This design was run with a modified .lib file in place of the original IHP SG13G2 PDK's. Gate delays, capacitances and power were changed (see the excerpt below), so these are not the results of the original IHP SG13G2. The PDK's .lef, .gds and wire RC files are unchanged.

<file path="config.mk">
export PLATFORM = ihp-sg13g2
export DESIGN_NAME = instr_fetch_unit_flat
export DESIGN_NICKNAME = d
export VERILOG_FILES = /design/src/rtl/mips_pkg.sv /design/src/rtl/instr_fetch_unit_if.sv /design/src/rtl/ifu_fifo.sv /design/src/rtl/instr_fetch_unit.sv /design/src/flat_wrapper.sv
export SDC_FILE = /design/constraint.sdc
export NUM_CORES = 1
export LEC_CHECK = 0
export ABC_AREA = 1
export BUFFER_PORTS_ARGS = -buffer_cell sg13g2_buf_2
export CAP_MARGIN = 20
export CORE_AREA = 18 18 218 261
export DETAILED_ROUTE_END_ITERATION = 6
export DIE_AREA = 0 0 236 279
export GPL_ROUTABILITY_DRIVEN = 0
export HOLD_SLACK_MARGIN = 0.06
export LIB_FILES = /design/modified/sg13g2_stdcell_typ_1p20V_25C.lib
export PLACE_DENSITY = 0.78
export SETUP_SLACK_MARGIN = 0.4
export SLEW_MARGIN = 30
export SYNTH_ARGS = -nofsm -noshare
export SYNTH_HDL_FRONTEND = slang
export SYNTH_SLANG_ARGS = --single-unit
</file>
<file path="constraint.sdc">
create_clock -name clk -period 2.7 [get_ports clk]
set_clock_uncertainty 0.2 [all_clocks]
set_input_delay 0.405 -clock clk [delete_from_list [all_inputs] [get_ports clk]]
set_output_delay 0.405 -clock clk [all_outputs]
set_load 0.01 [all_outputs]
</file>
<file path="src/rtl/mips_pkg.sv">
// Shared opcodes, fetch-state encoding, FIFO entry layout and redirect-target helpers.
// Latency: n/a (types, constants and pure functions only).
// Backpressure: n/a.
package mips_pkg;

   localparam logic [5:0]  OP_RTYPE = 6'b000000;
   localparam logic [5:0]  OP_LW    = 6'b100011;
   localparam logic [5:0]  OP_SW    = 6'b101011;
   localparam logic [5:0]  OP_BEQ   = 6'b000100;
   localparam logic [5:0]  OP_J     = 6'b000010;
   localparam logic [31:0] PC_STEP  = 32'd4;

   typedef enum logic {
      IFU_IDLE = 1'b0,
      IFU_REQ  = 1'b1
   } ifu_state_e;

   typedef struct packed {
      logic [31:0] pc;
      logic [31:0] instr;
   } ifu_entry_t;

   // j target: top nibble of the sequential PC, then the 26-bit word index
   function automatic logic [31:0] jump_target(input logic [31:0] pc, input logic [25:0] idx);
      logic [31:0] pc_inc;
      pc_inc = pc + PC_STEP;
      return {pc_inc[31:28], idx, 2'b00};
   endfunction

   // beq target: sequential PC plus sign-extended word offset, wrapping mod 2^32
   function automatic logic [31:0] branch_target(input logic [31:0] pc, input logic [15:0] off);
      logic [31:0] sext;
      sext = {{16{off[15]}}, off};
      return pc + PC_STEP + (sext << 2);
   endfunction

endpackage

</file>
<file path="src/rtl/instr_fetch_unit_if.sv">
// Bundles the instruction-memory req/ack port and the decode-side valid/ready port.
// Latency: n/a (wires only).
// Backpressure: imem side held by imem_req until imem_ack; decode side by instr_ready.
interface instr_fetch_unit_if;
   logic        imem_req;
   logic [31:0] imem_addr;
   logic        imem_ack;
   logic [31:0] imem_rdata;
   logic        instr_valid;
   logic        instr_ready;
   logic [31:0] instr;
   logic [5:0]  opcode;
   logic [31:0] pc_out;
   logic        jump;
   logic        branch;
   logic [15:0] br_offset;
   logic [25:0] j_index;

   // fetch unit side
   modport master (
      output imem_req, imem_addr, instr_valid, instr, opcode, pc_out,
      input  imem_ack, imem_rdata, instr_ready, jump, branch, br_offset, j_index
   );

   // memory + decoder side
   modport slave (
      input  imem_req, imem_addr, instr_valid, instr, opcode, pc_out,
      output imem_ack, imem_rdata, instr_ready, jump, branch, br_offset, j_index
   );
endinterface

</file>
<file path="src/rtl/ifu_fifo.sv">
// Sync FIFO of {pc,instr} with flush; head held in registers so it survives going empty.
// Latency: a push is visible at the head the next cycle.
// Backpressure: caller guarantees no push when full; pop on empty is ignored; flush wins.
module ifu_fifo
   import mips_pkg::*;
#(
   parameter int          DEPTH    = 2,
   parameter logic [31:0] RESET_PC = 32'h0000_0000
)(
   input  logic                       clk,
   input  logic                       rst_n,
   input  logic                       i_push,
   input  ifu_entry_t                 i_push_dat,
   input  logic                       i_pop,
   input  logic                       i_flush,
   output logic                       o_vld,
   output ifu_entry_t                 o_dat,
   output logic [$clog2(DEPTH):0]     o_count
);

   localparam int AW = $clog2(DEPTH);
   localparam int CW = AW + 1;

   ifu_entry_t          r_mem [DEPTH];
   ifu_entry_t          r_head;
   ifu_entry_t          w_head_nxt;
   logic [AW-1:0]       r_wr_ptr;
   logic [AW-1:0]       r_rd_ptr;
   logic [AW-1:0]       w_wr_ptr_nxt;
   logic [AW-1:0]       w_rd_ptr_nxt;
   logic [CW-1:0]       r_count;
   logic [CW-1:0]       w_count_nxt;
   logic                w_pop_ok;

   assign w_pop_ok = i_pop & (r_count != '0);

   // pointer/count update and look-ahead of the head entry after this edge
   always_comb begin
      w_wr_ptr_nxt = r_wr_ptr + AW'(i_push);
      w_rd_ptr_nxt = r_rd_ptr + AW'(w_pop_ok);
      w_count_nxt  = r_count + CW'(i_push) - CW'(w_pop_ok);
      w_head_nxt   = r_head;
      if (i_flush) begin
         w_wr_ptr_nxt = '0;
         w_rd_ptr_nxt = '0;
         w_count_nxt  = '0;
      end else if (w_count_nxt != '0) begin
         // a word pushed into the slot that becomes the head bypasses storage
         if (i_push && (r_wr_ptr == w_rd_ptr_nxt)) w_head_nxt = i_push_dat;
         else                                      w_head_nxt = r_mem[w_rd_ptr_nxt];
      end
   end

   // storage array, no reset needed: only read once written
   always_ff @(posedge clk) begin
      if (i_push && !i_flush) r_mem[r_wr_ptr] <= i_push_dat;
   end

   // control state and head register
   always_ff @(posedge clk or negedge rst_n) begin
      if (!rst_n) begin
         r_wr_ptr     <= '0;
         r_rd_ptr     <= '0;
         r_count      <= '0;
         r_head.pc    <= RESET_PC;
         r_head.instr <= '0;
      end else begin
         r_wr_ptr <= w_wr_ptr_nxt;
         r_rd_ptr <= w_rd_ptr_nxt;
         r_count  <= w_count_nxt;
         r_head   <= w_head_nxt;
      end
   end

   assign o_vld   = (r_count != '0);
   assign o_dat   = r_head;
   assign o_count = r_count;

endmodule

</file>
<file path="src/rtl/instr_fetch_unit.sv">
// Instruction fetch: PC, one-outstanding req/ack fetch, FIFO to decode, jump/branch redirect.
// Latency: ack in cycle N -> head valid in N+1; next request in N+1 if credit allows.
// Backpressure: requests only while buffered+in-flight < BUF_DEPTH. Optional IFU_PERF_CNT_EN adds counters.
module instr_fetch_unit
   import mips_pkg::*;
#(
   parameter logic [31:0] RESET_PC  = 32'h0000_0000,
   parameter int          BUF_DEPTH = 2
)(
   input  logic                clk,
   input  logic                rst_n,
   instr_fetch_unit_if.master  ifu_bus
`ifdef IFU_PERF_CNT_EN
   ,
   output logic [31:0]         perf_fetch_cnt,
   output logic [31:0]         perf_flush_cnt
`endif
);

   localparam int CW = $clog2(BUF_DEPTH) + 1;

   ifu_state_e    r_state;
   ifu_state_e    w_state_nxt;
   logic [31:0]   r_fetch_pc;
   logic [31:0]   w_fetch_pc_nxt;
   logic [31:0]   r_addr;
   logic          r_discard;
   logic          w_discard_nxt;
   logic          w_issue;
   logic          w_accept;
   logic          w_redirect;
   logic          w_ack;
   logic          w_push;
   logic          w_head_vld;
   logic [CW-1:0] w_count;
   logic [CW-1:0] w_count_nxt;
   logic [31:0]   w_target;
   ifu_entry_t    w_head;
   ifu_entry_t    w_push_dat;

   assign w_accept   = w_head_vld & ifu_bus.instr_ready;
   assign w_redirect = w_accept & (ifu_bus.jump | ifu_bus.branch);
   assign w_ack      = (r_state == IFU_REQ) & ifu_bus.imem_ack;
   // words from a redirected-away request, or acked in the redirect cycle, are dropped
   assign w_push     = w_ack & ~r_discard & ~w_redirect;
   assign w_target   = ifu_bus.jump ? jump_target(w_head.pc, ifu_bus.j_index)
                                    : branch_target(w_head.pc, ifu_bus.br_offset);

   assign w_push_dat.pc    = r_addr;
   assign w_push_dat.instr = ifu_bus.imem_rdata;

   // FIFO occupancy after this edge; credit is judged against it
   always_comb begin
      w_count_nxt = w_count + CW'(w_push) - CW'(w_accept);
      if (w_redirect) w_count_nxt = '0;
   end

   // fetch PC: redirect target, else advance on each kept word
   always_comb begin
      w_fetch_pc_nxt = r_fetch_pc;
      if (w_redirect)  w_fetch_pc_nxt = w_target;
      else if (w_push) w_fetch_pc_nxt = r_fetch_pc + PC_STEP;
   end

   // next state: issue a new request whenever the port is free and credit remains
   always_comb begin
      w_state_nxt   = r_state;
      w_issue       = 1'b0;
      w_discard_nxt = r_discard;
      case (r_state)
         IFU_IDLE: begin
            if (w_count_nxt < CW'(BUF_DEPTH)) begin
               w_state_nxt = IFU_REQ;
               w_issue     = 1'b1;
            end
         end
         IFU_REQ: begin
            if (w_ack) begin
               w_discard_nxt = 1'b0;
               if (w_count_nxt < CW'(BUF_DEPTH)) begin
                  w_state_nxt = IFU_REQ;
                  w_issue     = 1'b1;
               end else begin
                  w_state_nxt = IFU_IDLE;
               end
            end else if (w_redirect) begin
               // cannot abort the request: hold it and drop its word later
               w_discard_nxt = 1'b1;
            end
         end
         default: w_state_nxt = IFU_IDLE;
      endcase
   end

   // FSM, fetch PC and request address registers
   always_ff @(posedge clk or negedge rst_n) begin
      if (!rst_n) begin
         r_state    <= IFU_IDLE;
         r_fetch_pc <= RESET_PC;
         r_addr     <= RESET_PC;
         r_discard  <= 1'b0;
      end else begin
         r_state    <= w_state_nxt;
         r_fetch_pc <= w_fetch_pc_nxt;
         r_discard  <= w_discard_nxt;
         if (w_issue) r_addr <= w_fetch_pc_nxt;
      end
   end

   ifu_fifo #(
      .DEPTH    (BUF_DEPTH),
      .RESET_PC (RESET_PC)
   ) u_fifo (
      .clk        (clk),
      .rst_n      (rst_n),
      .i_push     (w_push),
      .i_push_dat (w_push_dat),
      .i_pop      (w_accept),
      .i_flush    (w_redirect),
      .o_vld      (w_head_vld),
      .o_dat      (w_head),
      .o_count    (w_count)
   );

   assign ifu_bus.imem_req    = (r_state == IFU_REQ);
   assign ifu_bus.imem_addr   = r_addr;
   assign ifu_bus.instr_valid = w_head_vld;
   assign ifu_bus.instr       = w_head.instr;
   assign ifu_bus.opcode      = w_head.instr[31:26];
   assign ifu_bus.pc_out      = w_head.pc;

`ifdef IFU_PERF_CNT_EN
   logic [31:0] r_perf_fetch_cnt;
   logic [31:0] r_perf_flush_cnt;

   // event counters: kept words and redirects, free-running with wrap
   always_ff @(posedge clk or negedge rst_n) begin
      if (!rst_n) begin
         r_perf_fetch_cnt <= '0;
         r_perf_flush_cnt <= '0;
      end else begin
         r_perf_fetch_cnt <= r_perf_fetch_cnt + 32'(w_push);
         r_perf_flush_cnt <= r_perf_flush_cnt + 32'(w_redirect);
      end
   end

   assign perf_fetch_cnt = r_perf_fetch_cnt;
   assign perf_flush_cnt = r_perf_flush_cnt;
`endif

endmodule

</file>
<file path="src/flat_wrapper.sv">
// flat-port wrapper written by rule: the top's interface ports become plain ports
module instr_fetch_unit_flat import mips_pkg::*;
#(
   parameter logic [31:0] RESET_PC  = 32'h0000_0000,
   parameter int          BUF_DEPTH = 2
)
  (clk, rst_n, ifu_bus_imem_req, ifu_bus_imem_addr, ifu_bus_instr_valid, ifu_bus_instr, ifu_bus_opcode, ifu_bus_pc_out, ifu_bus_imem_ack, ifu_bus_imem_rdata, ifu_bus_instr_ready, ifu_bus_jump, ifu_bus_branch, ifu_bus_br_offset, ifu_bus_j_index);
  instr_fetch_unit_if ifu_bus_i ();
  input  logic clk;
  input  logic rst_n;
  output wire logic [$bits(ifu_bus_i.imem_req)-1:0] ifu_bus_imem_req;
  output wire logic [$bits(ifu_bus_i.imem_addr)-1:0] ifu_bus_imem_addr;
  output wire logic [$bits(ifu_bus_i.instr_valid)-1:0] ifu_bus_instr_valid;
  output wire logic [$bits(ifu_bus_i.instr)-1:0] ifu_bus_instr;
  output wire logic [$bits(ifu_bus_i.opcode)-1:0] ifu_bus_opcode;
  output wire logic [$bits(ifu_bus_i.pc_out)-1:0] ifu_bus_pc_out;
  input wire logic [$bits(ifu_bus_i.imem_ack)-1:0] ifu_bus_imem_ack;
  input wire logic [$bits(ifu_bus_i.imem_rdata)-1:0] ifu_bus_imem_rdata;
  input wire logic [$bits(ifu_bus_i.instr_ready)-1:0] ifu_bus_instr_ready;
  input wire logic [$bits(ifu_bus_i.jump)-1:0] ifu_bus_jump;
  input wire logic [$bits(ifu_bus_i.branch)-1:0] ifu_bus_branch;
  input wire logic [$bits(ifu_bus_i.br_offset)-1:0] ifu_bus_br_offset;
  input wire logic [$bits(ifu_bus_i.j_index)-1:0] ifu_bus_j_index;
  assign ifu_bus_imem_req = ifu_bus_i.imem_req;
  assign ifu_bus_imem_addr = ifu_bus_i.imem_addr;
  assign ifu_bus_instr_valid = ifu_bus_i.instr_valid;
  assign ifu_bus_instr = ifu_bus_i.instr;
  assign ifu_bus_opcode = ifu_bus_i.opcode;
  assign ifu_bus_pc_out = ifu_bus_i.pc_out;
  assign ifu_bus_i.imem_ack = ifu_bus_imem_ack;
  assign ifu_bus_i.imem_rdata = ifu_bus_imem_rdata;
  assign ifu_bus_i.instr_ready = ifu_bus_instr_ready;
  assign ifu_bus_i.jump = ifu_bus_jump;
  assign ifu_bus_i.branch = ifu_bus_branch;
  assign ifu_bus_i.br_offset = ifu_bus_br_offset;
  assign ifu_bus_i.j_index = ifu_bus_j_index;
  instr_fetch_unit #(.RESET_PC(RESET_PC), .BUF_DEPTH(BUF_DEPTH)) u_core (.clk(clk), .rst_n(rst_n), .ifu_bus(ifu_bus_i));
endmodule
</file>
<file path="ihp-sg13g2_excerpts/config.mk">
# From ihp-sg13g2/config.mk (excerpt)
# The design's config.mk overrides what is set with ?=.
export DONT_USE_CELLS += \
sg13g2_lgcp_1 \
sg13g2_sighold \
sg13g2_slgcp_1 \
sg13g2_dfrbp_2
export CORE_MARGIN ?= 17.5
export PLACE_DENSITY ?= 0.65
export MIN_ROUTING_LAYER    ?= Metal2
export MAX_ROUTING_LAYER    ?= Metal5
</file>
<file path="ihp-sg13g2_excerpts/tech.lef">
# From ihp-sg13g2/lef/sg13g2_tech.lef (excerpt)
LAYER Metal2
  TYPE ROUTING ;
  DIRECTION VERTICAL ;
  PITCH 0.48 ;
  WIDTH 0.20 ;
END Metal2
LAYER Metal3
  TYPE ROUTING ;
  DIRECTION HORIZONTAL ;
  PITCH 0.42 ;
  WIDTH 0.20 ;
END Metal3
LAYER Metal4
  TYPE ROUTING ;
  DIRECTION VERTICAL ;
  PITCH 0.48 ;
  WIDTH 0.20 ;
END Metal4
LAYER Metal5
  TYPE ROUTING ;
  DIRECTION HORIZONTAL ;
  PITCH 0.42 ;
  WIDTH 0.20 ;
END Metal5
# From ihp-sg13g2/lef/sg13g2_stdcell.lef (excerpt)
SITE CoreSite
  CLASS CORE ;
  SIZE 0.48 BY 3.78 ;
END CoreSite
</file>
<file path="ihp-sg13g2_excerpts/setRC.tcl">
# From ihp-sg13g2/setRC.tcl (excerpt)
# kohm/um and pF/um, for estimates until the routed wires are extracted.
set_layer_rc -layer Metal2 -resistance 2.53519E-03 -capacitance 1.69121E-04
set_layer_rc -layer Metal3 -resistance 1.54329E-03 -capacitance 1.82832E-04
set_layer_rc -layer Metal4 -resistance 6.31424E-04 -capacitance 1.66454E-04
set_layer_rc -layer Metal5 -resistance 6.84051E-04 -capacitance 8.57431E-05
set_wire_rc -signal -resistance 2.07259E-03 -capacitance 1.73072E-04
set_wire_rc -clock -resistance 2.48603E-03 -capacitance 1.44812E-04
</file>
<file path="ihp-sg13g2_excerpts/modified/cells.lib">
/* modified .lib: these are not the original PDK's values */
/* Excerpt of the modified library that the flow read. It holds, for a selection of cell families,
   the type with the most instances after synthesis of the first run. Some cells of the worst setup
   path after layout of the first run are included. Delay tables are given for some arcs of that
   path, cut to the rows and columns near its slews and loads. Of an arc's conditions, only those
   that set its delay on the path are kept. The other tables are samples, cut to their first index
   points. Everything else is left out. */
/* /design/modified/sg13g2_stdcell_typ_1p20V_25C.lib (modified) */
library (sg13g2_stdcell_typ_1p20V_25C) {
  delay_model : table_lookup;
  capacitive_load_unit (1,pf);
  leakage_power_unit : "1pW";
  time_unit : "1ns";
  voltage_unit : "1V";
  input_threshold_pct_fall : 50;
  input_threshold_pct_rise : 50;
  nom_voltage : 1.2;
  output_threshold_pct_fall : 50;
  output_threshold_pct_rise : 50;
  slew_lower_threshold_pct_fall : 20;
  slew_lower_threshold_pct_rise : 20;
  slew_upper_threshold_pct_fall : 80;
  slew_upper_threshold_pct_rise : 80;
  power_lut_template (POWER_7x7ds1) {
    variable_1 : input_transition_time;
    variable_2 : total_output_net_capacitance;
  }
  lu_table_template (TIMING_DELAY_7x7ds1) {
    variable_1 : input_net_transition;
    variable_2 : total_output_net_capacitance;
  }
  power_lut_template (passive_POWER_7x1ds1) {
    variable_1 : input_transition_time;
  }
  cell (sg13g2_a21oi_1) {
    area : 9.072;
    cell_leakage_power : 201.48;
    pin (Y) {
      direction : "output";
      function : "!((A1*A2)+B1)";
      timing () {
        related_pin : "A1";
        timing_sense : negative_unate;
        timing_type : combinational;
        cell_rise (TIMING_DELAY_7x7ds1) {
          index_1 ("0.0186, 0.0966, 0.174");
          index_2 ("0.001, 0.0234");
          values ( \
            "0.0487866, 0.185851", \
            "0.0755537, 0.219608", \
            "0.0902061, 0.24799" \
          );
        }
      }
    }
    pin (A1) {
      direction : "input";
      capacitance : 0.00301392;
      rise_capacitance : 0.00298592;
      fall_capacitance : 0.00304192;
    }
    pin (A2) {
      direction : "input";
      capacitance : 0.00304949;
      rise_capacitance : 0.00309582;
      fall_capacitance : 0.00300316;
    }
    pin (B1) {
      direction : "input";
      capacitance : 0.00287829;
      rise_capacitance : 0.0029488;
      fall_capacitance : 0.00280779;
    }
  }
  cell (sg13g2_and2_1) {
    area : 9.072;
    cell_leakage_power : 315.127;
    pin (X) {
      direction : "output";
      function : "(A*B)";
    }
    pin (A) {
      direction : "input";
      capacitance : 0.00335618;
      rise_capacitance : 0.00335857;
      fall_capacitance : 0.00335378;
    }
    pin (B) {
      direction : "input";
      capacitance : 0.00334768;
      rise_capacitance : 0.00341814;
      fall_capacitance : 0.00327722;
    }
  }
  cell (sg13g2_and2_2) {
    area : 10.8864;
    pin (X) {
      direction : "output";
      function : "(A*B)";
      timing () {
        related_pin : "A";
        timing_sense : positive_unate;
        timing_type : combinational;
        cell_fall (TIMING_DELAY_7x7ds1) {
          index_1 ("0.0186, 0.0966");
          index_2 ("0.001, 0.0468");
          values ( \
            "0.0460153, 0.0883054", \
            "0.0711955, 0.114182" \
          );
        }
      }
    }
    pin (A) {
      direction : "input";
      capacitance : 0.003351;
      rise_capacitance : 0.00335628;
      fall_capacitance : 0.00334571;
    }
    pin (B) {
      direction : "input";
      capacitance : 0.00337025;
      rise_capacitance : 0.00344706;
      fall_capacitance : 0.00329344;
    }
  }
  cell (sg13g2_buf_1) {
    area : 7.2576;
    cell_leakage_power : 225.047;
    pin (X) {
      direction : "output";
      function : "A";
      timing () {
        related_pin : "A";
        timing_sense : positive_unate;
        timing_type : combinational;
        cell_rise (TIMING_DELAY_7x7ds1) {
          index_1 ("0.0186, 0.0966");
          index_2 ("0.001, 0.0234");
          values ( \
            "0.0362817, 0.08418", \
            "0.0605712, 0.108936" \
          );
        }
      }
    }
    pin (A) {
      direction : "input";
      capacitance : 0.0026708;
      rise_capacitance : 0.00270542;
      fall_capacitance : 0.00263618;
    }
  }
  cell (sg13g2_dfrbpq_1) {
    area : 48.9888;
    cell_leakage_power : 704.512;
    pin (Q) {
      direction : "output";
      function : "IQ";
      timing () {
        related_pin : "CLK";
        timing_sense : non_unate;
        timing_type : rising_edge;
        cell_fall (TIMING_DELAY_7x7ds1) {
          index_1 ("0.0186, 0.0966");
          index_2 ("0.001, 0.0234, 0.039");
          values ( \
            "0.155828, 0.211209, 0.246168", \
            "0.193813, 0.249322, 0.284419" \
          );
        }
      }
    }
    pin (CLK) {
      direction : "input";
      capacitance : 0.00307434;
      rise_capacitance : 0.00329598;
      fall_capacitance : 0.00281577;
      internal_power () {
        rise_power (passive_POWER_7x1ds1) {
          index_1 ("0.0186, 0.0966");
          values ( \
            "0.00850604, 0.00820859" \
          );
        }
      }
    }
    pin (D) {
      direction : "input";
      capacitance : 0.00157578;
      rise_capacitance : 0.00156458;
      fall_capacitance : 0.00158699;
    }
    pin (RESET_B) {
      direction : "input";
      capacitance : 0.00564619;
      rise_capacitance : 0.00565721;
      fall_capacitance : 0.005637;
    }
    ff (IQ,IQN) {
      clear : "RESET_B'";
      clocked_on : "CLK";
      next_state : "D";
    }
  }
  cell (sg13g2_inv_1) {
    area : 5.4432;
    cell_leakage_power : 98.285;
    pin (Y) {
      direction : "output";
      function : "!(A)";
    }
    pin (A) {
      direction : "input";
      capacitance : 0.00272408;
      rise_capacitance : 0.00277324;
      fall_capacitance : 0.00267492;
    }
  }
  cell (sg13g2_inv_2) {
    area : 7.2576;
    pin (Y) {
      direction : "output";
      function : "!(A)";
      timing () {
        related_pin : "A";
        timing_sense : negative_unate;
        timing_type : combinational;
        cell_rise (TIMING_DELAY_7x7ds1) {
          index_1 ("0.0186, 0.0966, 0.174");
          index_2 ("0.001, 0.0468, 0.078");
          values ( \
            "0.0178818, 0.0843021, 0.127549", \
            "0.0336635, 0.126716, 0.171697", \
            "0.0413265, 0.160105, 0.210484" \
          );
        }
      }
    }
    pin (A) {
      direction : "input";
      capacitance : 0.00539114;
      rise_capacitance : 0.00548758;
      fall_capacitance : 0.00529468;
    }
  }
  cell (sg13g2_mux2_1) {
    area : 18.144;
    cell_leakage_power : 448.337;
    pin (X) {
      direction : "output";
      function : "(!S*A0)+(S*A1)";
      timing () {
        related_pin : "A0";
        timing_sense : positive_unate;
        timing_type : combinational;
        cell_rise (TIMING_DELAY_7x7ds1) {
          index_1 ("0.0186, 0.0966, 0.174");
          index_2 ("0.001, 0.0234, 0.039");
          values ( \
            "0.0769849, 0.1458, 0.189055", \
            "0.111591, 0.18073, 0.22408", \
            "0.13514, 0.20515, 0.248638" \
          );
        }
      }
    }
    pin (A0) {
      direction : "input";
      capacitance : 0.00255811;
      rise_capacitance : 0.00259717;
      fall_capacitance : 0.00251903;
    }
    pin (A1) {
      direction : "input";
      capacitance : 0.00265384;
      rise_capacitance : 0.00269275;
      fall_capacitance : 0.00261493;
    }
    pin (S) {
      direction : "input";
      capacitance : 0.00464629;
      rise_capacitance : 0.00468886;
      fall_capacitance : 0.00460371;
    }
  }
  cell (sg13g2_nand2_1) {
    area : 7.2576;
    cell_leakage_power : 123.493;
    pin (Y) {
      direction : "output";
      function : "!(A*B)";
      internal_power () {
        related_pin : "B";
        rise_power (POWER_7x7ds1) {
          index_1 ("0.0186, 0.0966, 0.174");
          index_2 ("0.001, 0.0234");
          values ( \
            "0.00151534, 0.00162995", \
            "0.00139683, 0.0015242", \
            "0.00148721, 0.0014763" \
          );
        }
      }
    }
    pin (A) {
      direction : "input";
      capacitance : 0.00274163;
      rise_capacitance : 0.00278126;
      fall_capacitance : 0.00270201;
    }
    pin (B) {
      direction : "input";
      capacitance : 0.00282921;
      rise_capacitance : 0.00294123;
      fall_capacitance : 0.00271719;
    }
  }
  cell (sg13g2_nand2b_1) {
    area : 9.072;
    pin (Y) {
      direction : "output";
      function : "!(!A_N*B)";
      timing () {
        related_pin : "B";
        timing_sense : negative_unate;
        timing_type : combinational;
        cell_fall (TIMING_DELAY_7x7ds1) {
          index_1 ("0.0186, 0.0966");
          index_2 ("0.001, 0.0234");
          values ( \
            "0.0272559, 0.0954043", \
            "0.0440418, 0.120936" \
          );
        }
      }
    }
    pin (A_N) {
      direction : "input";
      capacitance : 0.00213007;
      rise_capacitance : 0.00215849;
      fall_capacitance : 0.00210165;
    }
    pin (B) {
      direction : "input";
      capacitance : 0.0028741;
      rise_capacitance : 0.00298652;
      fall_capacitance : 0.00276169;
    }
  }
  cell (sg13g2_nor2_1) {
    area : 7.2576;
    cell_leakage_power : 218.918;
    pin (Y) {
      direction : "output";
      function : "!(A+B)";
    }
    pin (A) {
      direction : "input";
      capacitance : 0.00367922;
      rise_capacitance : 0.00364474;
      fall_capacitance : 0.00371371;
    }
    pin (B) {
      direction : "input";
      capacitance : 0.00353206;
      rise_capacitance : 0.00362125;
      fall_capacitance : 0.00344286;
    }
  }
  cell (sg13g2_nor2b_2) {
    area : 12.7008;
    pin (Y) {
      direction : "output";
      function : "!(A+!B_N)";
      timing () {
        related_pin : "A";
        timing_sense : negative_unate;
        timing_type : combinational;
        cell_rise (TIMING_DELAY_7x7ds1) {
          index_1 ("0.0186, 0.0966");
          index_2 ("0.001, 0.0468, 0.078");
          values ( \
            "0.0254992, 0.138542, 0.213386", \
            "0.0425834, 0.167862, 0.242822" \
          );
        }
      }
    }
    pin (A) {
      direction : "input";
      capacitance : 0.0068627;
      rise_capacitance : 0.00705186;
      fall_capacitance : 0.00667355;
    }
    pin (B_N) {
      direction : "input";
      capacitance : 0.00324337;
      rise_capacitance : 0.00329727;
      fall_capacitance : 0.00318946;
    }
  }
  cell (sg13g2_o21ai_1) {
    area : 9.072;
    cell_leakage_power : 326.731;
    pin (Y) {
      direction : "output";
      function : "!((A1+A2)*B1)";
      timing () {
        related_pin : "B1";
        timing_sense : negative_unate;
        timing_type : combinational;
        when : "(!A1 * A2)";
        cell_rise (TIMING_DELAY_7x7ds1) {
          index_1 ("0.0186, 0.0966, 0.174");
          index_2 ("0.001, 0.0234");
          values ( \
            "0.0317157, 0.125674", \
            "0.0604903, 0.17818", \
            "0.0756399, 0.221974" \
          );
        }
      }
      internal_power () {
        related_pin : "B1";
        rise_power (POWER_7x7ds1) {
          index_1 ("0.0186, 0.0966, 0.174");
          index_2 ("0.001, 0.0234");
          values ( \
            "0.00136365, 0.00177718", \
            "0.00124016, 0.00158713", \
            "0.00135955, 0.00147065" \
          );
        }
      }
    }
    pin (A1) {
      direction : "input";
      capacitance : 0.00458531;
      rise_capacitance : 0.00471128;
      fall_capacitance : 0.00445933;
    }
    pin (A2) {
      direction : "input";
      capacitance : 0.00454322;
      rise_capacitance : 0.00479745;
      fall_capacitance : 0.00428898;
    }
    pin (B1) {
      direction : "input";
      capacitance : 0.0043651;
      rise_capacitance : 0.00448748;
      fall_capacitance : 0.00424271;
    }
  }
  cell (sg13g2_or2_1) {
    area : 9.072;
    cell_leakage_power : 144.768;
    pin (X) {
      direction : "output";
      function : "(A+B)";
      timing () {
        related_pin : "B";
        timing_sense : positive_unate;
        timing_type : combinational;
        cell_fall (TIMING_DELAY_7x7ds1) {
          index_1 ("0.0186, 0.0966, 0.174");
          index_2 ("0.001, 0.0234");
          values ( \
            "0.0602114, 0.105556", \
            "0.0825839, 0.128535", \
            "0.0984515, 0.145463" \
          );
        }
      }
    }
    pin (A) {
      direction : "input";
      capacitance : 0.00283906;
      rise_capacitance : 0.00282819;
      fall_capacitance : 0.00284992;
    }
    pin (B) {
      direction : "input";
      capacitance : 0.00264169;
      rise_capacitance : 0.0027013;
      fall_capacitance : 0.00258206;
    }
  }
  cell (sg13g2_tiehi) {
    area : 7.2576;
    cell_leakage_power : 153.875;
    pin (L_HI) {
      direction : "output";
      function : "1";
    }
  }
  cell (sg13g2_xnor2_1) {
    area : 14.5152;
    cell_leakage_power : 257.092;
    pin (Y) {
      direction : "output";
      function : "!(A^B)";
      timing () {
        related_pin : "A";
        timing_sense : non_unate;
        timing_type : combinational;
        cell_rise (TIMING_DELAY_7x7ds1) {
          index_1 ("0.0186, 0.0966");
          index_2 ("0.001, 0.0234");
          values ( \
            "0.0500444, 0.171502", \
            "0.0753828, 0.201096" \
          );
        }
      }
    }
    pin (A) {
      direction : "input";
      capacitance : 0.00685858;
      rise_capacitance : 0.00689908;
      fall_capacitance : 0.00681809;
    }
    pin (B) {
      direction : "input";
      capacitance : 0.00620774;
      rise_capacitance : 0.00623372;
      fall_capacitance : 0.00618175;
    }
  }
}
</file>
(results with the modified .lib)
# Word level (Yosys, flattened, before mapping)
# Memories as Yosys holds them, arrays and structs flattened. A register that Yosys moved wholly into a read port is not among the register bits.
# Cells that the tools add are included.
# classes
order_cmp	1
muxes	16
bitwise_logic	10
reduce_logical	8
add_sub_neg	8
# op_table
cell	count
32-bit 2-to-1 mux	3
32-bit by 3-bit adder with 32-bit output (second input constant)	2
32-bit adder	1
1-bit 2-to-1 mux	9
1-bit AND	6
2-bit nonzero test	3
2-bit 2-to-1 mux	2
1-bit case mux with 2 select lines	2
2-bit AND reduction	2
2-bit by 1-bit subtractor with 2-bit output	2
1-bit NOT	3
1-bit adder	2
2-bit by 1-bit adder with 2-bit output	1
1-bit logical NOT	2
2-bit less-than comparator (second input constant)	1
1-bit logical AND	1
1-bit bitwise OR	1
# totals
register_bits	70
n_memories	1
elab_cells	51
ramBits	128
# memory_table
name	words	word_bits	read_ports	rd_ports_with_merged_regs	write_ports	line_no	rtl
u_core.u_fifo.r_mem	2	64	1	1	1	ifu_fifo.sv:24	ifu_entry_t r_mem [DEPTH];

# Longest topological paths before layout
# Gate-level depths: netlist of the first run.
# depth
ltp_word	12
depth_mapped	38

# Modules after synthesis
# From an unflattened synthesis of the first run, not the netlist that was laid out.
# unflattened
hier_cells	1919
hier_area_um2	28460.6
# by_module_without_submodules
mod	cells_each	area_per_inst_um2	instances
ifu_fifo	1183	19087.5	1
instr_fetch_unit	736	9373.1	1

# Worst setup path before layout of the first run
# No wires, ideal clock.
# synth_path
path_type	input -> register
from	in ifu_bus_jump
to	reg u_core.r_addr[31] (netlist: u_core.ifu_bus.imem_addr[31])
setup_time_ns	0.115
required_time_ns	2.385
stages	31
path_buffers	1
slack_ns	-0.110
arrival_time_ns	2.495
cell_sequence	buf_1 o21ai_1 nand2_2 inv_4 nand3_1 nor2_2 nand2_1 nor2_2 nand2_2 nor2_2 nand2_2 nor2_2 nand3_1 nand2b_1 nand2b_1 nand2b_2 nor2b_2 nand3_1 nor2_2 nand2_2 nor2b_2 nand3_1 nor2_2 nand3_1 nand2b_1 nor2_2 nand3_1 or2_1 nand3_1 nand3_1 nand2_2
# synth_between
elab_chain_cells	11
# synth_lines
element	line_no	rtl
start: declaration	flat_wrapper.sv:20	input wire logic [$bits(ifu_bus_i.jump)-1:0] ifu_bus_jump;
1-bit bitwise OR	instr_fetch_unit.sv:42	assign w_redirect = w_accept & (ifu_bus.jump | ifu_bus.branch);
1-bit AND	instr_fetch_unit.sv:42	
1-bit NOT (no line)	-	
1-bit AND	instr_fetch_unit.sv:45	assign w_push = w_ack & ~r_discard & ~w_redirect;
2-bit by 1-bit adder with 2-bit output	instr_fetch_unit.sv:54	w_count_nxt = w_count + CW'(w_push) - CW'(w_accept);
2-bit by 1-bit subtractor with 2-bit output	instr_fetch_unit.sv:54	
2-bit 2-to-1 mux	instr_fetch_unit.sv:55	if (w_redirect) w_count_nxt = '0;
2-bit less-than comparator	instr_fetch_unit.sv:72, instr_fetch_unit.sv:80	
1-bit 2-to-1 mux	instr_fetch_unit.sv:72, instr_fetch_unit.sv:80	
1-bit 2-to-1 mux	instr_fetch_unit.sv:78	if (w_ack) begin
1-bit case mux with 2 select lines	instr_fetch_unit.sv:70	case (r_state)
end signal: assignment	instr_fetch_unit.sv:106	if (w_issue) r_addr <= w_fetch_pc_nxt;
end: declaration	instr_fetch_unit.sv:26	logic [31:0] r_addr;
# Several ways; a longest one is shown, not always the timed one.
# A chain may end at the register's enable or synchronous reset.

# Worst setup path after layout of the first run
# layout_path
from	reg u_core.u_fifo.r_count[0] (netlist: u_core.u_fifo.o_count[0])
to	reg u_core.r_addr[31] (netlist: u_core.ifu_bus.imem_addr[31])
# layout_between
elab_chain_cells	12
# layout_lines
element	line_no	rtl
start: declaration	ifu_fifo.sv:31	logic [CW-1:0] r_count;
start signal: assignment	ifu_fifo.sv:70	r_count <= w_count_nxt;
2-bit nonzero test	ifu_fifo.sv:75	assign o_vld = (r_count != '0);
1-bit AND	instr_fetch_unit.sv:41	assign w_accept = w_head_vld & ifu_bus.instr_ready;
1-bit AND	instr_fetch_unit.sv:42	
1-bit NOT (no line)	-	
1-bit AND	instr_fetch_unit.sv:45	
2-bit by 1-bit adder with 2-bit output	instr_fetch_unit.sv:54	
2-bit by 1-bit subtractor with 2-bit output	instr_fetch_unit.sv:54	
2-bit 2-to-1 mux	instr_fetch_unit.sv:55	
2-bit less-than comparator	instr_fetch_unit.sv:72, instr_fetch_unit.sv:80	
1-bit 2-to-1 mux	instr_fetch_unit.sv:72, instr_fetch_unit.sv:80	
1-bit 2-to-1 mux	instr_fetch_unit.sv:78	
1-bit case mux with 2 select lines	instr_fetch_unit.sv:70	
# Several ways; a longest one is shown, not always the timed one.

# Cells and area after synthesis of the first run, for the excerpt's cell types
# synth_cell_usage
cell_type	count	area_um2
nand2_1	366	2656.3
dfrbpq_1	262	12835.1
o21ai_1	240	2177.3
inv_1	205	1115.9
nor2_1	126	914.5
a21oi_1	120	1088.6
buf_1	86	624.2
mux2_1	45	816.5
nand2b_1	45	408.2
xnor2_1	41	595.1
and2_1	16	145.2
or2_1	5	45.4
nor2b_2	2	25.4
inv_2	2	14.5
and2_2	1	10.9
tiehi	1	7.3
types not in the excerpt (16)	157	1696.4
total	1720	25176.6

# Cell delays on the worst setup path of the routed design of the first run
# With extracted wires. A load is pins plus wire; the timer also models wire resistance, so a delay can differ from the table's value at that load.
# layout_launch
path_type	register -> register
launch_clock_arrival_ns	0.2235
# layout_arcs
cell_type	pins	edge_in_out	wire_delay_in_ns	input_slew_ns	load_pF	arc_delay_ns
dfrbpq_1	CLK->Q	rise->fall	0.0000	0.0186	0.0093	0.1763
inv_2	A->Y	fall->rise	0.0001	0.0376	0.0073	0.0317
nand2b_1	B->Y	rise->fall	0.0000	0.0250	0.0133	0.0663
and2_2	A->X	fall->fall	0.0003	0.0631	0.0082	0.0671
o21ai_1	B1->Y	fall->rise	0.0001	0.0190	0.0109	0.0734
nand2_2	A->Y	rise->fall	0.0001	0.1665	0.0213	0.0881
inv_4	A->Y	fall->rise	0.0005	0.0695	0.0062	0.0309
nand3_1	A->Y	rise->fall	0.0000	0.0232	0.0130	0.0853
nor2_2	B->Y	fall->rise	0.0002	0.0929	0.0164	0.0882
nand2_2	A->Y	rise->fall	0.0004	0.0767	0.0123	0.0518
nor2_2	A->Y	fall->rise	0.0001	0.0402	0.0110	0.0636
nand2_2	A->Y	rise->fall	0.0001	0.0532	0.0136	0.0483
(+10 left out)	-	-	-	-	-	-
nand2_2	A->Y	rise->fall	0.0001	0.0578	0.0117	0.0461
nor2b_2	A->Y	fall->rise	0.0001	0.0369	0.0129	0.0596
nand3_1	A->Y	rise->fall	0.0001	0.0587	0.0153	0.1064
nor2_2	A->Y	fall->rise	0.0003	0.1066	0.0114	0.0824
nand3_1	A->Y	rise->fall	0.0002	0.0578	0.0108	0.0856
nand2b_2	A_N->Y	fall->fall	0.0001	0.0813	0.0110	0.0990
nor2_2	A->Y	fall->rise	0.0001	0.0357	0.0094	0.0581
nand3_1	A->Y	rise->fall	0.0001	0.0489	0.0129	0.0923
or2_1	B->X	fall->fall	0.0002	0.0920	0.0041	0.0876
nand3_1	A->Y	fall->rise	0.0000	0.0222	0.0099	0.0377
nand3_1	B->Y	rise->fall	0.0001	0.0483	0.0059	0.0673
nand2_2	A->Y	fall->rise	0.0000	0.0532	0.0032	0.0234
# layout_capture
arrival_time_ns	2.6909
required_time_ns	2.6101
slack_ns	-0.0808

(results with the modified .lib)
==> summary.md, run 1 <==
| Metric | Value |
|---|---|
| Largest net degree at the start of global routing | 9 |
| #FFs+latches synth | 262 |
| Reg-to-reg critical path startpoint | u_core.u_fifo.o_count[0]$_DFF_PN0_ |
| CP Max Fanout | 3 |
| Worst-margin pin slew | ~0.26 ns |
| Clock Latency Late Sink | between 0.2 and 0.25 ns |
| WL Metal2 | 31,100 um |
| Top cell by count, worst path | nand3_1 |
| Failing checks | negative setup slack |
| Post-synth top cells | 366 x nand2_1, 262 x dfrbpq_1, 240 x o21ai_1, 205 x inv_1, 126 x nor2_1 |
| Die height | 279 um |
| Final slew viol count | 0 |
| TritonRoute pass-1 iters | 5 |
| DR WL/cell | ~23 um |
| Worst Reg-to-Reg Cells | 33 |
| Pleak | 2.89 uW |
| Yosys top cell area share | around 50% |
| Syn_area_per_cell | ~15 um^2 |
| Max VDD drop | between 40 and 50 mV |
| Final hold vios | 0 |
| Final Cycle Share | 103% |
| First-pass GRT wire length | 83,500 um |
| Count leader, synth | nand2_1 |
| Initial antenna violation count | 0 |
| Metal3 wire length | 21,100 um |
| Predominant post-synthesis flop cell | dfrbpq_1 |
| Crit path time final | around 2.8 ns |
| Number of port buffers | approximately 180 |
| Starting density of the core | between 50% and 60% |
| H-tree Lvls | 3 |
| Critical path endpoint category | flop |
| Cell Count, Final, Fillers Out | 2,385 |
| CP arrival | between 2 and 3 ns |
| Syn. warnings | 1 |
| Cell Area, Synth | between 20,000 and 30,000 um^2 |
| Path type of the worst setup path | flop to flop |
| Share of cells above drive strength 1 | about 16% |
| # rows | between 60 and 70 |
| Total grt overflow | 0 |
| Placed insts | roughly 2,100 |
| Vias in the first global route | between 10,000 and 15,000 |
| CP max stage cell | dfrbpq_1 |
| Worst setup SP type | flop |
| Endpoints failing setup | 14 |
| Clock Sinks | around 260 |
| Die Width | 236 um |
| Crit path launch | u_core.u_fifo.o_count[0]$_DFF_PN0_ |
| Cell Pwr Density | ~570 nW/um^2 |
| Die area | around 66,000 um^2 |
| Ant diodes | 0 |
| Crit path largest cell delay | roughly 0.18 ns |
| Hold Crit Class | flop to flop |
| I/O pin count | ~180 |
| Total power | 18,300 uW |
| Ranking of synthesized cells by area | dfrbpq_1 51%, nand2_1 11%, o21ai_1 8.6% |
| Vias | 13,500 |
| CTS tree | done |
| Area growth syn-to-layout | 28.3% |
| Number of library cell types mapped by synthesis | 32 |
| Number of max-cap violations | 0 |
| Remaining DRCs | 0 |
| Clock Tree Root | buf_8 |
| Slew headroom | ~89% |
| Status | complete, but fails checks |
| FF-to-FF setup slack | -0.08 ns |
| Worst Path Required | 2.61 ns |
| Vias per Instance | 5.68 |
| Register area share after synthesis | between 50% and 60% |
| Drt initial violations | between 900 and 1,000 |
| RSZ-0062 raised after global routing | yes |
| Tap Count | 0 |
| Area leader, netlist | dfrbpq_1 |
| Total core area | between 40,000 and 50,000 um^2 |
| ANT nets after route | 0 |
| DRT Wirelength | 55,200 um |
| Cell count after synthesis | about 1,700 |
| Metal4 wire length | between 2000 and 3000 um |
| TNS Setup | -0.531 ns |
| Max Buffers Root-to-Sink | 3 |
| All-Layer GR Usage | a little over a tenth |
| Final worst slack | -0.0808 ns |
| Max-fanout violation count | 0 |
| CTS Buf Count | 42 |
| Worst setup path endpoint | u_core.ifu_bus.imem_addr[31]$_DFFE_PN0P_ |
| Clk slew on worst S/H paths | roughly 0.02 ns |
| Detail Placement HPWL | approximately 40,000 um |
| Peak Freq | 0.360 GHz |
| FF-to-FF End | u_core.ifu_bus.imem_addr[31]$_DFFE_PN0P_ |
| Final nets | 2,459 |
cell type report:
type,instances,area [um^2]
clock buffers,49,2030
clock inverters,1,7.26
fillers,2306,16000
inverters,209,1190
multi-input cells,1151,10600
flip-flops and latches,262,12800
tie cells,128,929
repair buffers,585,4730
critical path, delay by kind of cell (launching register included):
kind	cells	cell delay, ns
buf+inv	2	0.06
flops	1	0.18
compound gates	1	0.07
simple gates	30	2.17
worst min-delay path by stage:
stage                                    startpoint                                    to  slack (ns)  cells after the start
2_1_floorplan  u_core.u_fifo.r_mem[0][10]$_DFFE_PP_  u_core.u_fifo.r_mem[0][10]$_DFFE_PP_        0.07                      2
6_report       u_core.u_fifo.r_mem[1][36]$_DFFE_PP_  u_core.u_fifo.r_mem[1][36]$_DFFE_PP_        0.09                      2
4_1_cts        u_core.u_fifo.r_mem[0][19]$_DFFE_PP_  u_core.u_fifo.r_mem[0][19]$_DFFE_PP_        0.09                      2
3_3_place_gp   u_core.u_fifo.r_mem[0][19]$_DFFE_PP_  u_core.u_fifo.r_mem[0][19]$_DFFE_PP_        0.08                      2
5_1_grt         u_core.u_fifo.r_mem[0][9]$_DFFE_PP_   u_core.u_fifo.r_mem[0][9]$_DFFE_PP_        0.10                      2
3_5_place_dp   u_core.u_fifo.r_mem[1][35]$_DFFE_PP_  u_core.u_fifo.r_mem[1][35]$_DFFE_PP_        0.08                      2
state kept, by name (all words and copies together), names as in the netlist:
register and count:
u_core.ifu_bus.imem_addr 32, u_core.ifu_bus.imem_req 1, u_core.r_discard 1, u_core.r_fetch_pc 32, u_core.u_fifo.o_count 2, u_core.u_fifo.o_dat 64
u_core.u_fifo.r_mem 128, u_core.u_fifo.r_rd_ptr 1, u_core.u_fifo.r_wr_ptr 1
logic make-up after synthesis:
logic type	after synthesis	synth area share (%)
AO/OA/AOI/OAI	380	14.0
other	1	0.0288
buffers and inverters	306	7.86
AND/OR/NAND/NOR	681	21.3
flip-flops	262	51.0
multiplexers	45	3.24
XOR/XNOR	45	2.59
layout by cell type, fill, tap and decap left out, types with 40 or more instances in the layout:
cell type	Yosys	layout
buf_1	86	355
nand2_1	366	330
dfrbpq_1	262	258
o21ai_1	240	240
buf_2	2	222
inv_1	205	188
tiehi	1	128
nor2_1	126	118
a21oi_1	120	118
nand3_1	82	82
nand2_2	11	47
mux2_1	45	45
xnor2_1	41	41
buf_16	0	40
power breakdown:
group          internal (uW)  switching (uW)  total, uW
logic                   3070            4370       7440
clock network           2710            1300       4010
registers               6150             717       6860
total                  11900            6390      18300
metal layers:
metal / global-route usage (%) / up-vias / part of all wire (%)
Metal1: - / 6914 / -
Metal3: 14.6 / 516 / 38
Metal4: 0.361 / 6 / 5.4
Metal2: 29.0 / 6104 / 56
Metal5: 0 / - / 0.063
timing repair:
| item | CTS | global route |
|---|---|---|
| setup buffers | 163 | 37 |
| hold buffers | 0 | 0 |
| endpoints found under the setup margin | 26 | 44 |
| pin swaps | 25 | 43 |
| hold endpoints to repair | 0 | 0 |
| gates resized for setup | 30 | 71 |
metrics by stage:
step	hold slack (ns)	worst slack, ns	instance area [um^2]	utilization [%]
finish	0.0868	-0.0808	32300	66.9
global route	0.101	-0.257	32300	66.9
CTS	0.0896	0.121	31800	65.8
detailed placement	0.0831	-0.108	28500	58.9
global placement	0.0774	-0.0320	28500	58.9
floorplan	0.0690	-0.0643	26200	-
Power figures use the tool's default switching activity.
==> run 2, diff against run 1 <==
Settings changed: SKIP_LAST_GASP set to 1.
(results with the modified .lib)
==> run 2 against run 1 <==
The flow still finishes with violations (negative setup slack); largest power group unchanged; core utilization about the same; largest cell class unchanged; final area about the same; routed wire length about the same; cell count unchanged; critical path depth unchanged; fmax up 0.48%; highest routed layer unchanged; flip-flop and latch count unchanged; hold slack worse by 0.00075 ns; sequential power about the same.
==> summary.md, run 2 (synthesis results as in run 1) <==
| Metric | Value |
|---|---|
| Status | complete, but fails checks |
| Failing checks | negative setup slack |
| Initial antenna violation count | 0 (unchanged) |
| Max Buffers Root-to-Sink | 3 (unchanged) |
| WL Metal2 | 30,800 um (-0.99%) |
| Worst setup SP type | flop |
| I/O pin count | 184 (unchanged) |
| All-Layer GR Usage | 10.6% (unchanged) |
| Starting density of the core | 52.1% (unchanged) |
| Final Cycle Share | 103% (-0.49 points) |
| Crit path largest cell delay | 0.18 ns (about the same) |
| Peak Freq | 0.361 GHz (+0.48%) |
| Worst Path Required | 2.61 ns (about the same) |
| DRT Wirelength | 55,200 um (about the same) |
| Final worst slack | -0.0675 ns (+0.0133 ns) |
| Utilization after layout | 66.8% (about the same) |
| Area growth syn-to-layout | 28.2% (about the same) |
| DR WL/cell | 23.2 um (about the same) |
| CP Max Fanout | 3 (unchanged) |
| CTS tree | done |
| Ant diodes | 0 (unchanged) |
| Clock Latency Late Sink | 0.23 ns (about the same) |
| Pleak | 2.89 uW (about the same) |
| First-pass GRT wire length | 83,500 um (unchanged) |
| Total core area | 48,300 um^2 (unchanged) |
| Area post-placement | 28,500 um^2 (unchanged) |
| Max VDD drop | 40.3 mV (-0.43%) |
| Crit path time final | 2.77 ns (-0.0133 ns) |
| Metal4 wire length | 3210 um (+8.1%) |
| Clk slew on worst S/H paths | 0.02 ns (about the same) |
| Die area | 65,800 um^2 (unchanged) |
| Critical path endpoint category | flop |
| Vias per Instance | 5.68 (about the same) |
| Share of cells above drive strength 1 | 16.1% (-0.21 points) |
| Clock Tree Root | buf_8 |
| Path type of the worst setup path | flop to flop |
| Remaining DRCs | 0 (unchanged) |
| Die Width | 236 um (unchanged) |
| H-tree Lvls | 3 (unchanged) |
| Tap Count | 0 (unchanged) |
| # rows | 64 (unchanged) |
| Die height | 279 um (unchanged) |
| Clock Sinks | 262 (unchanged) |
| Biggest register | u_core.u_fifo.r_mem |
| Metal3 wire length | 21,200 um (+0.15%) |
| Max-fanout violation count | 0 (unchanged) |
| ANT nets after route | 0 (unchanged) |
| Final nets | 2,459 (unchanged) |
| Drt initial violations | 963 (+0.63%) |
| Hold Crit Class | flop to flop |
| RSZ-0062 raised after global routing | yes |
| Endpoints failing setup | 12 (-2) |
| Vias | 13,500 (+0.0074%) |
| Vias in the first global route | 12,700 (unchanged) |
| Slew headroom | 89.9% (+0.46 points) |
| Final hold vios | 0 (unchanged) |
| Number of max-cap violations | 0 (unchanged) |
| Total grt overflow | 0 (unchanged) |
| CP max stage cell | dfrbpq_1 |
| Cell area after layout | 32,300 um^2 (about the same) |
| Final slew viol count | 0 (unchanged) |
| Max reg flops | 128 (unchanged) |
| Largest net degree at the start of global routing | 9 (unchanged) |
| CP arrival | 2.68 ns (about the same) |
| Number of port buffers | 183 (unchanged) |
| Commonest non-fill, non-tap cells in the layout | 357 x buf_1, 331 x nand2_1, 258 x dfrbpq_1, 240 x o21ai_1, 220 x buf_2 |
| Detail Placement HPWL | 40,000 um (unchanged) |
| Cell Pwr Density | 567 nW/um^2 (about the same) |
| CTS Buf Count | 42 (unchanged) |
| Worst-margin pin slew | 0.252 ns (-0.0115 ns) |
| Top cell by count, worst path | nand3_1 |
| Commonest non-fill, non-tap cell in the layout | buf_1 |
| TritonRoute pass-1 iters | 5 (unchanged) |
==> run 2: changes by cell type in the layout (fill, tap and decap cells not counted) <==
cell     previous run  this run
buf_1             355       357
buf_2             222       220
inv_1             188       190
inv_2              19        17
nand2_1           330       331
nand2_2            47        46
==> run 2: metal layers <==
metal | part of all wire [%] | GRT usage (%) | vias up
Metal1 | - | - | 6910
Metal2 | 56 | 29.0 | 6109
Metal3 | 38 | 14.6 | 515
Metal4 | 5.8 | 0.361 | 7
Metal5 | 0.069 | 0 | -
==> run 2: worst paths after layout <==
kind	cells after the start	startpoint	endpoint	slack, ns
max reg2reg	33	u_core.u_fifo.o_count[0]$_DFF_PN0_	u_core.ifu_bus.imem_addr[31]$_DFFE_PN0P_	-0.07
max in group asynchronous	4	rst_n	u_core.u_fifo.o_dat[14]$_DFFE_PN0P_	1.48
min	2	u_core.u_fifo.r_mem[1][36]$_DFFE_PP_	u_core.u_fifo.r_mem[1][36]$_DFFE_PP_	0.09
min reg2reg	2	u_core.u_fifo.r_mem[1][36]$_DFFE_PP_	u_core.u_fifo.r_mem[1][36]$_DFFE_PP_	0.09
max	33	u_core.u_fifo.o_count[0]$_DFF_PN0_	u_core.ifu_bus.imem_addr[31]$_DFFE_PN0P_	-0.07
min in group asynchronous	1	rst_n	u_core.r_fetch_pc[0]$_DFF_PN0_	0.20
==> run 2: where the power goes <==
part | total (uW) | switching, uW | internal [uW]
Combinational | 7420 | 4360 | 3060
Sequential | 6860 | 717 | 6150
Clock | 4010 | 1300 | 2710
Total | 18300 | 6380 | 11900
==> run 2: critical path, delay by kind of cell, from the launching register on <==
family,cells,cell delay (ns)
AO/OA/AOI/OAI,1,0.07
buffers and inverters,2,0.06
flip-flops,1,0.18
AND/OR/NAND/NOR,30,2.15
==> run 2: what timing repair did <==
action,CTS,global route
pin swaps,25,43
gates resized for setup,30,66
setup buffers,163,37
cloned,0,0
hold buffers,0,0
endpoints found under the setup margin,26,44
==> run 2: final cells by class <==
type | instances | area [um^2]
multi-input cells | 1151 | 10600
repair buffers | 585 | 4730
clock buffers | 49 | 2030
tie cells | 128 | 929
flip-flops and latches | 262 | 12800
clock inverters | 1 | 7.26
fillers | 2306 | 16000
inverters | 209 | 1180
==> run 2: per-stage QoR <==
stage	hold slack, ns	cells	TNS, ns	power, uW	setup WS, ns
floorplan	0.0690	1847	-0.105	11400	-0.0643
global placement	0.0774	2135	-0.0675	13500	-0.0320
detailed placement	0.0831	2135	-0.497	13700	-0.108
CTS	0.0896	2348	0	18100	0.121
global route	0.101	2385	-5.11	19400	-0.257
finish	0.0861	2385	-0.410	18300	-0.0675
==> run 3, diff against run 2 <==
Settings changed: CORE_AREA 18 18 218 261 to 20 20 220 263, DIE_AREA 0 0 236 279 to 0 0 240 283, SKIP_CTS_REPAIR_TIMING set to 1.
(results with the modified .lib)
==> run 3 against run 2 <==
The flow now finishes without violations; register-to-register slack gained 0.13 ns; critical path depth is the same; power fell by 2.3%; worst setup slack improved by 0.13 ns; cell count down 7.0%; global-route usage shrank 1.0 points; final area fell by 4.1%; sequential share of layout area grew 1.7 points; critical endpoint unchanged; largest cell class unchanged.
==> summary.md, run 3 (synthesis results as in run 1) <==
| Metric | Value |
|---|---|
| Status | completed |
| Cell Pwr Density | 577 nW/um^2 (+1.9%) |
| Share of cells above drive strength 1 | 16.1% (+0.044 points) |
| Critical path endpoint category | flop |
| Starting density of the core | 52.9% (+0.83 points) |
| Tap Count | 0 (unchanged) |
| Path type of the worst setup path | flop to flop |
| Area post-placement | 28,400 um^2 (-0.32%) |
| DR WL/cell | 23.1 um (about the same) |
| Worst-margin pin slew | 0.239 ns (-0.0135 ns) |
| Commonest non-fill, non-tap cell in the layout | nand2_1 |
| # rows | 63 (-1.6%) |
| Clk slew on worst S/H paths | 0.02 ns (about the same) |
| Pleak | 2.93 uW (+1.5%) |
| Number of port buffers | 183 (unchanged) |
| Hold Path Cell Cnt | 2 (unchanged) |
| CTS tree | done |
| Top cell by count, worst path | nand3_1 |
| Final nets | 2,291 (-6.8%) |
| Endpoints failing setup | 0 (-12) |
| All-Layer GR Usage | 9.58% (-1.0 points) |
| Final hold vios | 0 (unchanged) |
| Die Width | 240 um (+1.7%) |
| Peak Freq | 0.379 GHz (+4.9%) |
| TritonRoute pass-1 iters | 5 (unchanged) |
| Total grt overflow | 0 (unchanged) |
| Crit path time final | 2.64 ns (-0.129 ns) |
| RSZ-0062 raised after global routing | yes |
| Commonest non-fill, non-tap cells in the layout | 324 x nand2_1, 259 x dfrbpq_1, 240 x o21ai_1, 216 x buf_1, 201 x buf_2 |
| Detail Placement HPWL | 40,000 um (about the same) |
| H-tree Lvls | 3 (unchanged) |
| Largest net degree at the start of global routing | 9 (unchanged) |
| Biggest register | u_core.u_fifo.r_mem |
| CP Max Fanout | 4 (+1) |
| Total core area | 47,600 um^2 (-1.6%) |
| Max-fanout violation count | 0 (unchanged) |
| Initial antenna violation count | 0 (unchanged) |
| Vias | 12,300 (-9.1%) |
| Max reg flops | 128 (unchanged) |
| Vias per Instance | 5.55 (-2.2%) |
| Area growth syn-to-layout | 23.0% |
| Final worst slack | 0.0614 ns (+0.129 ns) |
| Max Buffers Root-to-Sink | 3 (unchanged) |
| Slew headroom | 90.5% (+0.54 points) |
| Filler instances | 2,366 (+2.6%) |
| Max VDD drop | 8.38 mV (-79%) |
| Final Cycle Share | 97.7% (-4.8 points) |
| Clock Sinks | 262 (unchanged) |
| Die area | 67,900 um^2 (+3.2%) |
| Drt initial violations | 643 (-33%) |
| Metal3 wire length | 20,400 um (-3.4%) |
| Remaining DRCs | 0 (unchanged) |
| Crit path largest cell delay | 0.19 ns (about the same) |
| WL Metal2 | 28,900 um (-6.1%) |
| TNS Setup | 0 ns (+0.410 ns) |
| Final slew viol count | 0 (unchanged) |
| Total power | 17,900 uW (-2.3%) |
| Vias in the first global route | 11,900 (-6.1%) |
| Cell area after layout | 31,000 um^2 (-4.1%) |
| DRT Wirelength | 51,300 um (-7.1%) |
| DP Worst Slack | -0.0411 ns (+0.0666 ns) |
| Worst Reg-to-Reg Cells | 33 (unchanged) |
| First-pass GRT wire length | 78,100 um (-6.5%) |
| Ant diodes | 0 (unchanged) |
| Number of max-cap violations | 0 (unchanged) |
| Die height | 283 um (+1.4%) |
| Worst setup SP type | flop |
| Hold Crit Class | flop to flop |
| CP arrival | 2.55 ns (-0.13 ns) |
| ANT nets after route | 0 (unchanged) |
| I/O pin count | 184 (unchanged) |
| CTS Buf Count | 42 (unchanged) |
| Highest Signal Layer | Metal5 |
| CP max stage cell | dfrbpq_2 |
| Metal4 wire length | 1970 um (-39%) |
| Worst Path Required | 2.61 ns (about the same) |
| Clock Latency Late Sink | 0.22 ns (about the same) |
| Clock Tree Root | buf_8 |
[run 3: cell count changes in the layout (fill, tap and decap cells not counted), sizes merged]
| cell | before | now |
|---|---|---|
| buf | 634 | 466 |
[run 3: stage by stage]
| step | util, % | instances | hold WS, ns |
|---|---|---|---|
| finish | 65.1 | 2217 | 0.0868 |
| global route | 65.1 | 2217 | 0.0986 |
| CTS | 64.0 | 2178 | 0.0903 |
| detailed placement | 59.7 | 2128 | 0.0843 |
| global placement | 59.7 | 2128 | 0.0772 |
| floorplan | - | 1847 | 0.0690 |
[run 3: report_power, final]
part           total, uW  switching, uW  internal [uW]
sequential          6830            688           6140
clock               4010           1300           2710
combinational       7040           4180           2850
[run 3: final timing paths]
check / from / end / slack, ns
max: u_core.u_fifo.o_dat[36]$_DFFE_PN0P_ / u_core.ifu_bus.imem_addr[31]$_DFFE_PN0P_ / 0.06
min: u_core.u_fifo.r_mem[1][0]$_DFFE_PP_ / u_core.u_fifo.r_mem[1][0]$_DFFE_PP_ / 0.09
max reg2reg: u_core.u_fifo.o_dat[36]$_DFFE_PN0P_ / u_core.ifu_bus.imem_addr[31]$_DFFE_PN0P_ / 0.06
min reg2reg: u_core.u_fifo.r_mem[1][0]$_DFFE_PP_ / u_core.u_fifo.r_mem[1][0]$_DFFE_PP_ / 0.09
max in group asynchronous: rst_n / u_core.u_fifo.o_dat[57]$_DFFE_PN0P_ / 1.50
min in group asynchronous: rst_n / u_core.u_fifo.o_dat[48]$_DFFE_PN0P_ / 0.18
[run 3: worst max-delay path, delay by kind of cell, from the launching register on]
family	cells	cell delay, ns
flops	1	0.19
simple gates	29	1.83
xor+xnor	1	0.13
buf+inv	3	0.17
[run 3: layout make-up]
class / instances / area, um^2 / share of cell area [%]
timing repair buffer: 417 / 3390 / 11.0
inverter: 209 / 1180 / 3.80
sequential: 262 / 12800 / 41.5
clock inverter: 1 / 7.26 / 0.0234
multi-input combinational: 1151 / 10600 / 34.2
tie: 128 / 929 / 3.00
clock buffer: 49 / 2030 / 6.55
[run 3: layer usage]
| layer | vias to the layer above | global-route usage [%] |
|---|---|---|
| Metal5 | - | 0 |
| Metal4 | 2 | 0.121 |
| Metal3 | 297 | 13.9 |
| Metal2 | 5441 | 25.5 |
| Metal1 | 6572 | - |
